<file path="src/rtl/cache_ri_fill.sv">
// Miss / uncached engine behind the cache read-write stage.
// Fills a 16-word line over a burst master, or does one IO beat.
module cache_ri_fill #(
  parameter int SIZE = 8192,
  parameter logic [3:0] CMD_NOP = 4'd0,
  parameter logic [3:0] CMD_RB = 4'd1,
  parameter logic [3:0] CMD_IORW = 4'd2,
  parameter logic [3:0] CMD_HCC = 4'd3,
  localparam int DW = $clog2(SIZE / 16),
  localparam int TW = DW - 4,
  localparam int TAG_WIDTH = 30 - DW
) (
  input  logic          clk,
  input  logic          rest,
  input  logic [3:0]    ri_cmd,
  input  logic          ri_cmd_valid,
  output logic          ri_cmd_ready,
  output logic [31:0]   ri_rsp_data,
  input  logic          ri_isCacheEnable,
  input  logic [31:0]   req_address,
  input  logic [3:0]    req_byteEnable,
  input  logic          req_read,
  input  logic          req_write,
  input  logic [31:0]   req_writeData,
  output logic [31:0]   m0_address,
  output logic [4:0]    m0_burstCount,
  output logic          m0_read,
  output logic          m0_write,
  output logic [3:0]    m0_byteEnable,
  output logic [31:0]   m0_writeData,
  input  logic          m0_waitRequest,
  input  logic [31:0]   m0_readData,
  input  logic          m0_readDataValid,
  output logic [TW-1:0] tag_ri_readAddress,
  input  logic          tag_ri_isHaveFreeBlock,
  input  logic [1:0]    tag_ri_freeBlockNum,
  output logic [TW-1:0] tag_ri_writeAddress,
  output logic [1:0]    tag_ri_writeChannel,
  output logic          tag_ri_writeEnable,
  output logic [31:0]   tag_ri_writeData,
  output logic [DW-1:0] data_ri_writeAddress,
  output logic [1:0]    data_ri_rwChannel,
  output logic [3:0]    data_ri_writeByteEnable,
  output logic          data_ri_writeEnable,
  output logic [31:0]   data_ri_writeData,
  output logic [DW-2:0] dre_ri_writeAddress,
  output logic [1:0]    dre_ri_writeChannel,
  output logic          dre_ri_writeEnable,
  output logic [7:0]    dre_ri_writeData
);

  localparam logic [2:0] S_IDLE = 3'd0;
  localparam logic [2:0] S_LOOKUP = 3'd1;
  localparam logic [2:0] S_RD_REQ = 3'd2;
  localparam logic [2:0] S_RD_DATA = 3'd3;
  localparam logic [2:0] S_MERGE = 3'd4;
  localparam logic [2:0] S_IO_REQ = 3'd5;
  localparam logic [2:0] S_IO_WAIT = 3'd6;
  localparam logic [2:0] S_DONE = 3'd7;

  typedef struct packed {
    logic          ready;
    logic [31:0]   rsp;
    logic [31:0]   m_addr;
    logic [4:0]    m_burst;
    logic          m_rd;
    logic          m_wr;
    logic [3:0]    m_be;
    logic [31:0]   m_wd;
    logic [TW-1:0] t_raddr;
    logic [TW-1:0] t_waddr;
    logic [1:0]    t_ch;
    logic          t_we;
    logic [31:0]   t_wd;
    logic [DW-1:0] d_addr;
    logic [1:0]    d_ch;
    logic [3:0]    d_be;
    logic          d_we;
    logic [31:0]   d_wd;
    logic [DW-2:0] r_addr;
    logic [1:0]    r_ch;
    logic          r_we;
  } out_t;

  out_t        o_d, o_q;
  logic [2:0]  state_d, state_q;
  logic [3:0]  cnt_d, cnt_q;
  logic [1:0]  rr_d, rr_q;
  logic [1:0]  vic_d, vic_q;
  logic [31:0] rsp_d, rsp_q;
  logic [31:2] addr_d, addr_q;
  logic [3:0]  be_d, be_q;
  logic [31:0] wd_d, wd_q;
  logic        wr_d, wr_q;
  logic        io_go;
  logic        fin;
  logic [31:0] merged;

  wire [TW-1:0] set_idx = addr_q[DW+1:6];
  wire [3:0]    word = addr_q[5:2];
  wire [31:0]   tag_word =
    {1'b1, {(31-TAG_WIDTH){1'b0}}, addr_q[31:DW+2]};

  assign ri_cmd_ready = o_q.ready;
  assign ri_rsp_data = o_q.rsp;
  assign m0_address = o_q.m_addr;
  assign m0_burstCount = o_q.m_burst;
  assign m0_read = o_q.m_rd;
  assign m0_write = o_q.m_wr;
  assign m0_byteEnable = o_q.m_be;
  assign m0_writeData = o_q.m_wd;
  assign tag_ri_readAddress = o_q.t_raddr;
  assign tag_ri_writeAddress = o_q.t_waddr;
  assign tag_ri_writeChannel = o_q.t_ch;
  assign tag_ri_writeEnable = o_q.t_we;
  assign tag_ri_writeData = o_q.t_wd;
  assign data_ri_writeAddress = o_q.d_addr;
  assign data_ri_rwChannel = o_q.d_ch;
  assign data_ri_writeByteEnable = o_q.d_be;
  assign data_ri_writeEnable = o_q.d_we;
  assign data_ri_writeData = o_q.d_wd;
  assign dre_ri_writeAddress = o_q.r_addr;
  assign dre_ri_writeChannel = o_q.r_ch;
  assign dre_ri_writeEnable = o_q.r_we;
  assign dre_ri_writeData = 8'hFF;

  // Store bytes overlay the filled word for the returned read data.
  always_comb begin
    merged = rsp_q;
    for (int i = 0; i < 4; i++)
      if (be_q[i]) merged[8*i +: 8] = wd_q[8*i +: 8];
  end

  // Next-state, next-output and datapath for the fill/IO sequencer.
  always_comb begin
    state_d = state_q;
    cnt_d = cnt_q;
    rr_d = rr_q;
    vic_d = vic_q;
    rsp_d = rsp_q;
    addr_d = addr_q;
    be_d = be_q;
    wd_d = wd_q;
    wr_d = wr_q;
    io_go = 1'b0;
    fin = 1'b0;
    o_d = o_q;
    o_d.ready = 1'b0;
    o_d.rsp = '0;
    o_d.t_we = 1'b0;
    o_d.d_we = 1'b0;
    o_d.r_we = 1'b0;
    case (state_q)
      S_IDLE: begin
        if (ri_cmd_valid) begin
          addr_d = req_address[31:2];
          be_d = req_byteEnable;
          wd_d = req_writeData;
          wr_d = req_write;
          cnt_d = '0;
          rsp_d = '0;
          o_d.t_raddr = req_address[DW+1:6];
          case (ri_cmd)
            CMD_RB: begin
              if (ri_isCacheEnable) state_d = S_LOOKUP;
              else io_go = 1'b1;
            end
            CMD_IORW: io_go = 1'b1;
            CMD_HCC, CMD_NOP: fin = 1'b1;
            default: fin = 1'b1;
          endcase
          if (io_go) begin
            state_d = S_IO_REQ;
            o_d.m_rd = req_read;
            o_d.m_wr = req_write;
            o_d.m_addr = req_address;
            o_d.m_burst = 5'd1;
            o_d.m_be = req_byteEnable;
            o_d.m_wd = req_writeData;
          end
        end
      end
      S_LOOKUP: begin
        if (tag_ri_isHaveFreeBlock) begin
          vic_d = tag_ri_freeBlockNum;
        end else begin
          vic_d = rr_q;
          rr_d = rr_q + 2'd1;
        end
        state_d = S_RD_REQ;
        o_d.m_rd = 1'b1;
        o_d.m_addr = {addr_q[31:6], 6'b0};
        o_d.m_burst = 5'd16;
        o_d.m_be = 4'hF;
        o_d.m_wd = wd_q;
      end
      S_RD_REQ: begin
        if (!m0_waitRequest) begin
          o_d.m_rd = 1'b0;
          state_d = S_RD_DATA;
        end
      end
      S_RD_DATA: begin
        if (m0_readDataValid) begin
          o_d.d_we = 1'b1;
          o_d.d_addr = {set_idx, cnt_q};
          o_d.d_ch = vic_q;
          o_d.d_be = 4'hF;
          o_d.d_wd = m0_readData;
          cnt_d = cnt_q + 4'd1;
          if (cnt_q == word) rsp_d = m0_readData;
          if (cnt_q[0]) begin
            o_d.r_we = 1'b1;
            o_d.r_addr = {set_idx, cnt_q[3:1]};
            o_d.r_ch = vic_q;
          end
          if (cnt_q == 4'd15) begin
            o_d.t_we = 1'b1;
            o_d.t_waddr = set_idx;
            o_d.t_ch = vic_q;
            o_d.t_wd = tag_word;
            if (wr_q) state_d = S_MERGE;
            else fin = 1'b1;
          end
        end
      end
      S_MERGE: begin
        o_d.d_we = 1'b1;
        o_d.d_addr = {set_idx, word};
        o_d.d_ch = vic_q;
        o_d.d_be = be_q;
        o_d.d_wd = wd_q;
        rsp_d = merged;
        fin = 1'b1;
      end
      S_IO_REQ: begin
        if (!m0_waitRequest) begin
          o_d.m_rd = 1'b0;
          o_d.m_wr = 1'b0;
          if (wr_q) fin = 1'b1;
          else state_d = S_IO_WAIT;
        end
      end
      S_IO_WAIT: begin
        if (m0_readDataValid) begin
          rsp_d = m0_readData;
          fin = 1'b1;
        end
      end
      S_DONE: state_d = S_IDLE;
      default: state_d = S_IDLE;
    endcase
    if (fin) begin
      state_d = S_DONE;
      o_d.ready = 1'b1;
      o_d.rsp = rsp_d;
    end
  end

  // State and registered outputs; reset abandons any burst at once.
  always_ff @(posedge clk) begin
    if (rest) begin
      state_q <= S_IDLE;
      cnt_q <= '0;
      rr_q <= '0;
      vic_q <= '0;
      rsp_q <= '0;
      addr_q <= '0;
      be_q <= '0;
      wd_q <= '0;
      wr_q <= 1'b0;
      o_q <= '0;
    end else begin
      state_q <= state_d;
      cnt_q <= cnt_d;
      rr_q <= rr_d;
      vic_q <= vic_d;
      rsp_q <= rsp_d;
      addr_q <= addr_d;
      be_q <= be_d;
      wd_q <= wd_d;
      wr_q <= wr_d;
      o_q <= o_d;
    end
  end

endmodule

</file>
<file path="config.mk">
export PLATFORM = asap7
export DESIGN_NAME = cache_ri_fill
export DESIGN_NICKNAME = d
export VERILOG_FILES = /design/src/rtl/cache_ri_fill.sv
export SDC_FILE = /design/constraint.sdc
export NUM_CORES = 1
export LEC_CHECK = 0
export BUFFER_PORTS_ARGS = -buffer_cell BUFx2_ASAP7_75t_R
export CORE_UTILIZATION = 51
export CORNER = WC
export DETAILED_ROUTE_END_ITERATION = 12
export PLACE_DENSITY_LB_ADDON = 0.25
export SYNTH_ARGS = -nofsm -noshare
export SYNTH_HDL_FRONTEND = slang
export SYNTH_SLANG_ARGS = --single-unit
</file>
<file path="constraint.sdc">
# times in ps, capacitances in fF
create_clock -name clk -period 495 [get_ports clk]
set_clock_uncertainty 15 [all_clocks]
set_input_delay 49.5 -clock clk [delete_from_list [all_inputs] [get_ports clk]]
set_output_delay 49.5 -clock clk [all_outputs]
set_load 1 [all_outputs]
</file>
# ---- After elaboration in Yosys (flattened, before gate mapping)
# Index checks and enable logic that the tools add are counted.
dict set report word_totals {
  reg_bits 312
  in_bits 115
  output_inout_bits 220
  wordCells 132
}
dict set report op_classes {
  n_addsub 2
  eq_ne 25
  muxes 51
  bitwise_logic 4
  n_reduce_logical 20
}
# operator count
set op_table {}
lappend op_table {{$mux W32} 4}
lappend op_table {{$pmux W32 S4} 1}
lappend op_table {{$pmux W48 S2} 1}
lappend op_table {{$mux W80} 1}
lappend op_table {{$mux W75} 1}
lappend op_table {{$pmux W37 S2} 1}
lappend op_table {{$pmux W36 S2} 1}
lappend op_table {{$mux W33} 2}
lappend op_table {{$mux W59} 1}
lappend op_table {{$mux W3} 11}
lappend op_table {{$mux W8} 4}
lappend op_table {{$ne A3 B3 Y1 const B} 7}
lappend op_table {{$pmux W3 S6} 1}
lappend op_table {{$eq A3 B3 Y1 const B} 4}
lappend op_table {{$mux W1} 12}
lappend op_table {{$reduce_and A3 Y1} 4}
lappend op_table {{$mux W11} 1}
lappend op_table {{$ne A2 B2 Y1 const B} 5}
lappend op_table {{$reduce_and A10 Y1} 1}
lappend op_table {{$mux W4} 2}
lappend op_table {{$pmux W4 S2} 1}
lappend op_table {{$reduce_bool A2 Y1} 4}
lappend op_table {{$reduce_bool A7 Y1} 1}
lappend op_table {{$eq A3 B2 Y1 const B} 2}
lappend op_table {{21 further kinds} 29}

# ---- Logic depth before layout (Yosys ltp)
# Gate-level depths: netlist of the first run.
dict set report depth {
  depth_word 8
  depth_mapped 9
  mapped_depth_nobuf 6
}

# ---- Worst setup path after synthesis of the first run
# Ideal clock, no wire load.
dict set report synth_timing {
  path_kind {register to register}
  start {reg state_q[2]}
  end {reg o_q, in the netlist tag_ri_writeData[10]}
  setup_ps 27.6
  arrival_time_ps 446.2
  t_required_ps 452.4
  path_slack_ps 6.2
  stages_incl_launch_ff 9
  path_buffers 4
  synth_period_minus_slack_ps 488.8
  path_cell_list {DFFHQNx1 -> INVx1 -> BUFx2 -> OR4x1 -> BUFx2 -> BUFx3 -> NAND2x1 -> OA211x2 -> BUFx2}
}
dict set report synth_between {
  elab_chain_len 2
}
# item line_no
set synth_lines {}
lappend synth_lines {{start, declared} 86} ;# logic [2:0] state_d, state_q;
lappend synth_lines {{start signal, assigned} 274} ;# state_q <= state_d;
lappend synth_lines {{$eq A3 B2 Y1} 153} ;# case (state_q)
lappend synth_lines {{$reduce_and A3 Y1 (no source line)} --}
lappend synth_lines {{end signal, assigned} 272} ;# o_q <= '0;
lappend synth_lines {{end signal, assigned} 283} ;# o_q <= o_d;
lappend synth_lines {{end, declared} 85} ;# out_t o_d, o_q;
# Every way passes these cells.
# A chain may end at the register's enable or synchronous reset.

# ---- Worst setup path in the final report of the first run
dict set report layout_timing {
  start {reg cnt_q[2]}
  end {reg o_q, in the netlist tag_ri_writeData[2]}
}
dict set report layout_between {
  elab_chain_len 2
}
# item line_no
set layout_lines {}
lappend layout_lines {{start, declared} 87} ;# logic [3:0] cnt_d, cnt_q;
lappend layout_lines {{start signal, assigned} 275} ;# cnt_q <= cnt_d;
lappend layout_lines {{$eq A4 B4 Y1} 217} ;# if (cnt_q == 4'd15) begin
lappend layout_lines {{$reduce_and A3 Y1 (no source line)} --}
# Every way passes these cells.

==> results of run 1 <==
-- cell usage after synthesis --
cell	instances
AND2x2	51
AND3x1	22
AND4x1	2
AND5x1	1
AO21x1	46
AO221x1	3
AO32x1	22
AOI211x1	7
AOI21x1	19
AOI221x1	1
BUFx2	247
BUFx3	7
DFFHQNx1	304
INVx1	328
INVx2	1
NAND2x1	110
NOR2x1	156
OA211x2	125
OA21x2	66
OA222x2	78
OA22x2	23
OA33x2	1
OAI21x1	6
OR2x2	13
OR3x1	18
OR4x1	3
OR5x1	1
TIEHIx1	1
TIELOx1	1
XNOR2x2	6
XOR2x2	1
-- area by class of cell --
type	count	share of cell area
tie	21	0.00363
multi-input combinational	781	0.332
inverter	329	0.0572
timing repair buffer	689	0.204
tap	148	0.0171
sequential	304	0.350
clock buffer	62	0.0354
-- per-layer routing --
layer / share of wire / vias up
M1: - / 6309
M6: 0.00019 / 4
M4: 0.12 / 256
M5: 0.043 / 4
M3: 0.48 / 1157
M2: 0.36 / 8845
M7: 0.00094 / -
-- cells by family (layout without fill, tap and decap cells) --
kind of cell / count (synthesis) / after routing
AOI/OAI and AO/OA: 397 / 397
DFF: 304 / 304
and+or+nand+nor: 377 / 377
xor gates and xnor gates: 7 / 7
buffers and inverters: 583 / 1080
other: 2 / 21
-- where the power goes --
part           switching (µW)  internal [µW]  leakage, µW
Clock                     201            257        0.161
Sequential               56.1            732        0.787
Combinational             317            313         2.48
Total                     575           1300         3.43
-- worst max-delay path: cells and delay by family (launching register included) --
kind | cells | cell delay [ps]
AOI/OAI and AO/OA | 1 | 45
buffers and inverters | 2 | 99
DFF | 1 | 84
and+or+nand+nor | 3 | 169
-- worst min path at each step --
stage	from	to
floorplan	req_byteEnable[3]	be_q[3]
global placement	m0_write	m0_write
detailed placement	m0_write	m0_write
CTS	m0_readData[7]	ri_rsp_data[7]
global route	req_address[22]	m0_address[22]
finish	req_address[24]	m0_address[24]
-- state kept, by name (all words and copies together) (netlist names), 3 cells and up --
| signal | cells |
|---|---|
| rsp_q | 32 |
| tag_ri_writeAddress | 5 |
| data_ri_writeData | 32 |
| wd_q | 32 |
| data_ri_writeAddress | 9 |
| cnt_q | 4 |
| be_q | 4 |
| m0_address | 32 |
| tag_ri_writeData | 22 |
| tag_ri_readAddress | 4 |
| m0_byteEnable | 4 |
| m0_writeData | 32 |
| ri_rsp_data | 32 |
| addr_q | 26 |
| data_ri_writeByteEnable | 4 |
| state_q | 3 |
| dre_ri_writeAddress | 8 |
-- stage by stage --
stage,hold WS (ps),power (µW),cell area (µm²)
floorplan,50.3,1300,207
global placement,63.6,1380,221
detailed placement,64.2,1390,221
CTS,0.184,1870,250
global route,0.0423,1940,253
finish,9.06,1880,253
-- timing repair --
item                       in CTS  in global routing
setup buffers                   0                  6
hold endpoints to repair      240                 46
hold buffers                  275                 34
setup endpoints to repair       0                144
==> results.json, run 1 <==
{
  "synth_fa_ha_area_frac": 0,
  "cts_num_sinks": 304,
  "finalWeightedCongestion": 0.569,
  "rsz0062_at_grt": "yes",
  "crit_chain": "BUFx2 > OR4x1 > OR4x1 > BUFx6f > NAND2x1 > OA211x2",
  "die_h_um": 22.1,
  "crit_slowest_cell": "DFFHQNx1",
  "clock.fmax_mhz": 2060,
  "r2r_cells": 6,
  "layout_commonest_cell": "BUFx2",
  "netlist.area_leader.share": 0.431,
  "dieArea_um2": 488,
  "required_ps": 598,
  "multiInputGateArea_um2": 84.1,
  "area_growth_pct": 22.9,
  "root_buffer": "BUFx4",
  "crit_path_end_kind": "flip-flop",
  "hpwl_um": 3490,
  "synth.avg_cell_area_um2": 0.123,
  "clk_latency_ps": 146,
  "cpMostUsedCell": "OR4x1",
  "endpoint": "tag_ri_writeData[2]",
  "clockBufferDepth": 3,
  "via_per_inst": 7.10,
  "ant_nets": 0,
  "fin_crit_ps": 486,
  "grt_max_degree": 59,
  "path_clk_slew_ps": 23,
  "io_buffers": 313,
  "grt_overflow": 0,
  "slew_viol_final": 0,
  "powerDensity_nw_per_um2": 7430,
  "grtUsageTotal": 0.127,
  "fin_util": 0.632,
  "synth.largest_area_cell": "DFFHQNx1",
  "finalCritPeriodShare": 0.981,
  "synth_cell_types": 31,
  "m3_usage": 0.260,
  "antenna_cells": 0,
  "cts_tree": "done",
  "r2r-start": "cnt_q[2]",
  "netlist_instances": 1670,
  "synth-simple-area-share": 0.161,
  "timing.final.ws_setup_ps": 9.16,
  "vias": 16600,
  "ys_warn_count": 1,
  "drt_pass1_iterations": 4,
  "synthesis.area_um2": 206,
  "dp_slack_ps": 11.8,
  "grt_pass1_vias": 15500,
  "max_cap_violations": 0,
  "setup_viol": 0,
  "hp-class": "in2reg",
  "htree_levels": 2,
  "fin_nets": 2279,
  "wl_m3_um": 2530,
  "io_pins": 335,
  "drt-initial-drc-count": 295,
  "maxSlewHeadroom": 0.294,
  "grt_busiest_layer": "M2",
  "r2r_end": "tag_ri_writeData[2]",
  "worst_hold_path.num_cells": 6,
  "worstMarginPinSlew_ps": 226,
  "std_cell_rows": 74,
  "peakVddDrop_v": 0.00248,
  "crit_fanout": 58,
  "p_leak_uw": 3.43,
  "grt_pass1_wl_um": 7990,
  "fillCellCount": 2037,
  "cp-startpoint": "cnt_q[2]",
  "cts_buffers": 38,
  "synth_area_leaders": "DFFHQNx1 (43%), BUFx2 (8.7%), OA211x2 (7.1%), INVx1 (7.0%), NOR2x1 (6.6%)",
  "final_cells": 2334,
  "die_w_um": 22.1,
  "use_m4": 0.0405,
  "synth_compound_area_frac": 0.242,
  "start_util": 0.514,
  "coreArea_um2": 400,
  "synth_xor_area_frac": 0.00545,
  "synth.yosys.seq_area_share": 0.431,
  "cp-start-kind": "flip-flop",
  "finalWirelength_um": 5300,
  "use_m2": 0.281,
  "outcome": "finished clean",
  "wire_per_inst_um": 2.27,
  "critical_path_class": "reg2reg",
  "slowest_delay_ps": 84,
  "wl_m4_um": 621,
  "r2r_slack_ps": 9,
  "finalSetupTns_ps": 0,
  "wl_m2_um": 1910,
  "final_layout_size_suffix_gt1_frac": 0.513,
  "cp.arrival_ps": 589,
  "ys_ff_latch": 304,
  "synth_comb_area_leader": "compound AO/OA/AOI/OAI gates",
  "finalHoldViolations": 0,
  "drc": 0,
  "layout_common_cells": "BUFx2 (670), INVx1 (326), DFFHQNx1 (304)",
  "dpl.cell_count": 1957,
  "seq_area_um2": 88.6
}
No activity file was read; power rests on OpenSTA's default activity.
==> run 2, diff against run 1 <==
--- a/config.mk
+++ b/config.mk
@@ -9,6 +9,7 @@
 export CORE_UTILIZATION = 51
 export CORNER = WC
 export DETAILED_ROUTE_END_ITERATION = 12
+export MAX_ROUTING_LAYER = M5
 export PLACE_DENSITY_LB_ADDON = 0.25
 export SYNTH_ARGS = -nofsm -noshare
 export SYNTH_HDL_FRONTEND = slang
==> results.json, run 2 (same netlist as run 1, synthesis figures left out) <==
{
  "grt_pass1_vias": 15500,
  "finalCritPeriodShare": 0.981,
  "worstMarginPinSlew_ps": 227,
  "dieArea_um2": 488,
  "final_area_um2": 253,
  "root_buffer": "BUFx4",
  "setup_viol": 0,
  "cp-start-kind": "flip-flop",
  "cp-startpoint": "cnt_q[0]",
  "wire_per_inst_um": 2.26,
  "peakVddDrop_v": 0.00306,
  "layout_commonest_cell": "BUFx2",
  "die_w_um": 22.1,
  "clockBufferDepth": 3,
  "slowest_delay_ps": 89,
  "path_delay_family": "simple AND/OR/NAND/NOR gates",
  "grt_pass1_wl_um": 7910,
  "clk_latency_ps": 143,
  "coreArea_um2": 400,
  "path_clk_slew_ps": 22,
  "cts_buffers": 38,
  "finalSetupTns_ps": 0,
  "grtUsageTotal": 0.164,
  "io_buffers": 313,
  "critical_path_class": "reg2reg",
  "endpoint": "state_q[1]",
  "fin_nets": 2284,
  "finalWeightedCongestion": 0.615,
  "final_layout_size_suffix_gt1_frac": 0.515,
  "die_h_um": 22.1,
  "clock.fmax_mhz": 2060,
  "crit_fanout": 4,
  "rsz0062_at_grt": "no",
  "r2r-start": "cnt_q[0]",
  "crit_buf_inv": 1,
  "r2r_end": "state_q[1]",
  "layout_common_cells": "BUFx2 (676), INVx1 (325), DFFHQNx1 (303)",
  "powerDensity_nw_per_um2": 7430,
  "ant_nets": 0,
  "crit_chain": "BUFx2 > OR4x1 > OR4x1 > OA21x2 > OA211x2 > AO32x1 > OR3x1",
  "r2r_slack_ps": 9,
  "p_leak_uw": 3.43,
  "cts_num_sinks": 304,
  "via_per_inst": 7.02,
  "drc": 0,
  "io_pins": 335,
  "crit_path_end_kind": "flip-flop",
  "cp.depth": 7,
  "std_cell_rows": 74,
  "hp-class": "in2reg",
  "maxSlewHeadroom": 0.290,
  "drt_pass1_iterations": 4,
  "finalHoldViolations": 0,
  "outcome": "finished clean",
  "max_cap_violations": 0,
  "cts_tree": "done",
  "required_ps": 612,
  "grt_max_degree": 59,
  "hpwl_um": 3500,
  "start_util": 0.514,
  "vias": 16400,
  "finalWirelength_um": 5290,
  "crit_slowest_cell": "DFFHQNx1",
  "grt_overflow": 0,
  "slew_viol_final": 0,
  "r2r_cells": 7,
  "drt-initial-drc-count": 353,
  "cpMostUsedCell": "OR4x1",
  "cp.arrival_ps": 603,
  "htree_levels": 2,
  "dpl_cell_area_um2": 221,
  "area_growth_pct": 23.0,
  "antenna_cells": 0,
  "fin_crit_ps": 486,
  "power_uw": 1880
}
-- run 2: cell types whose count changed in the layout (fill, tap and decap cells not counted), sizes merged --
| cell | delta |
|---|---|
| INV | +1 |
| BUF | +3 |
-- run 2: routing by layer --
layer / track usage / up-vias / wire [µm]
M7: - / - / 0
M6: - / 0 / 0
M5: 0.0351 / 0 / 231
M4: 0.0424 / 233 / 595
M3: 0.259 / 1133 / 2530
M2: 0.278 / 8721 / 1930
M1: - / 6318 / -
-- run 2: power breakdown --
part	switching [µW]	internal, µW
combinational	318	317
sequential	58.3	732
clock	199	252
-- run 2: how the worst min path moves through the flow --
stage	to	slack, ps	cells past startpoint	startpoint
finish	rsp_q[7]	9	6	m0_readData[7]
detailed placement	m0_write	64	1	m0_write
CTS	m0_writeData[31]	0.3	6	req_writeData[31]
floorplan	be_q[3]	50	2	req_byteEnable[3]
global route	ri_rsp_data[23]	0.4	6	m0_readData[23]
global placement	m0_write	64	1	m0_write
-- run 2: worst min-delay path: cells and delay by family --
family / cells / cell delay, ps
compound gates: 3 / 71
buf+inv: 2 / 53
simple gates: 1 / 14
-- run 2: timing repair --
action                     in CTS  in global routing
hold buffers                  289                 25
setup buffers                   0                  7
hold endpoints to repair      241                 30
setup endpoints to repair       0                182
gates resized for setup         0                 11
-- run 2: area by class of cell --
cell class / count / area (µm²)
Fill cell: 2005 / 147
Sequential cell: 304 / 88.7
Multi-Input combinational cell: 781 / 84.3
Timing Repair Buffer: 694 / 51.8
Inverter: 329 / 14.5
Clock buffer: 60 / 8.69
Tap cell: 148 / 4.32
Tie cell: 21 / 0.919
Clock inverter: 1 / 0.0729
-- run 2: stage by stage --
stage / util / hold WS, ps / instances / setup slack [ps]
final: 0.633 / 9.34 / 2338 / 9.17
after CTS: 0.626 / 0.283 / 2306 / 0.769
after global routing: 0.633 / 0.377 / 2338 / 0.379
after floorplan: - / 50.3 / 1689 / 6.21
after detailed placement: 0.551 / 64.0 / 1956 / 9.17
after global placement: 0.551 / 64.0 / 1956 / 14.1
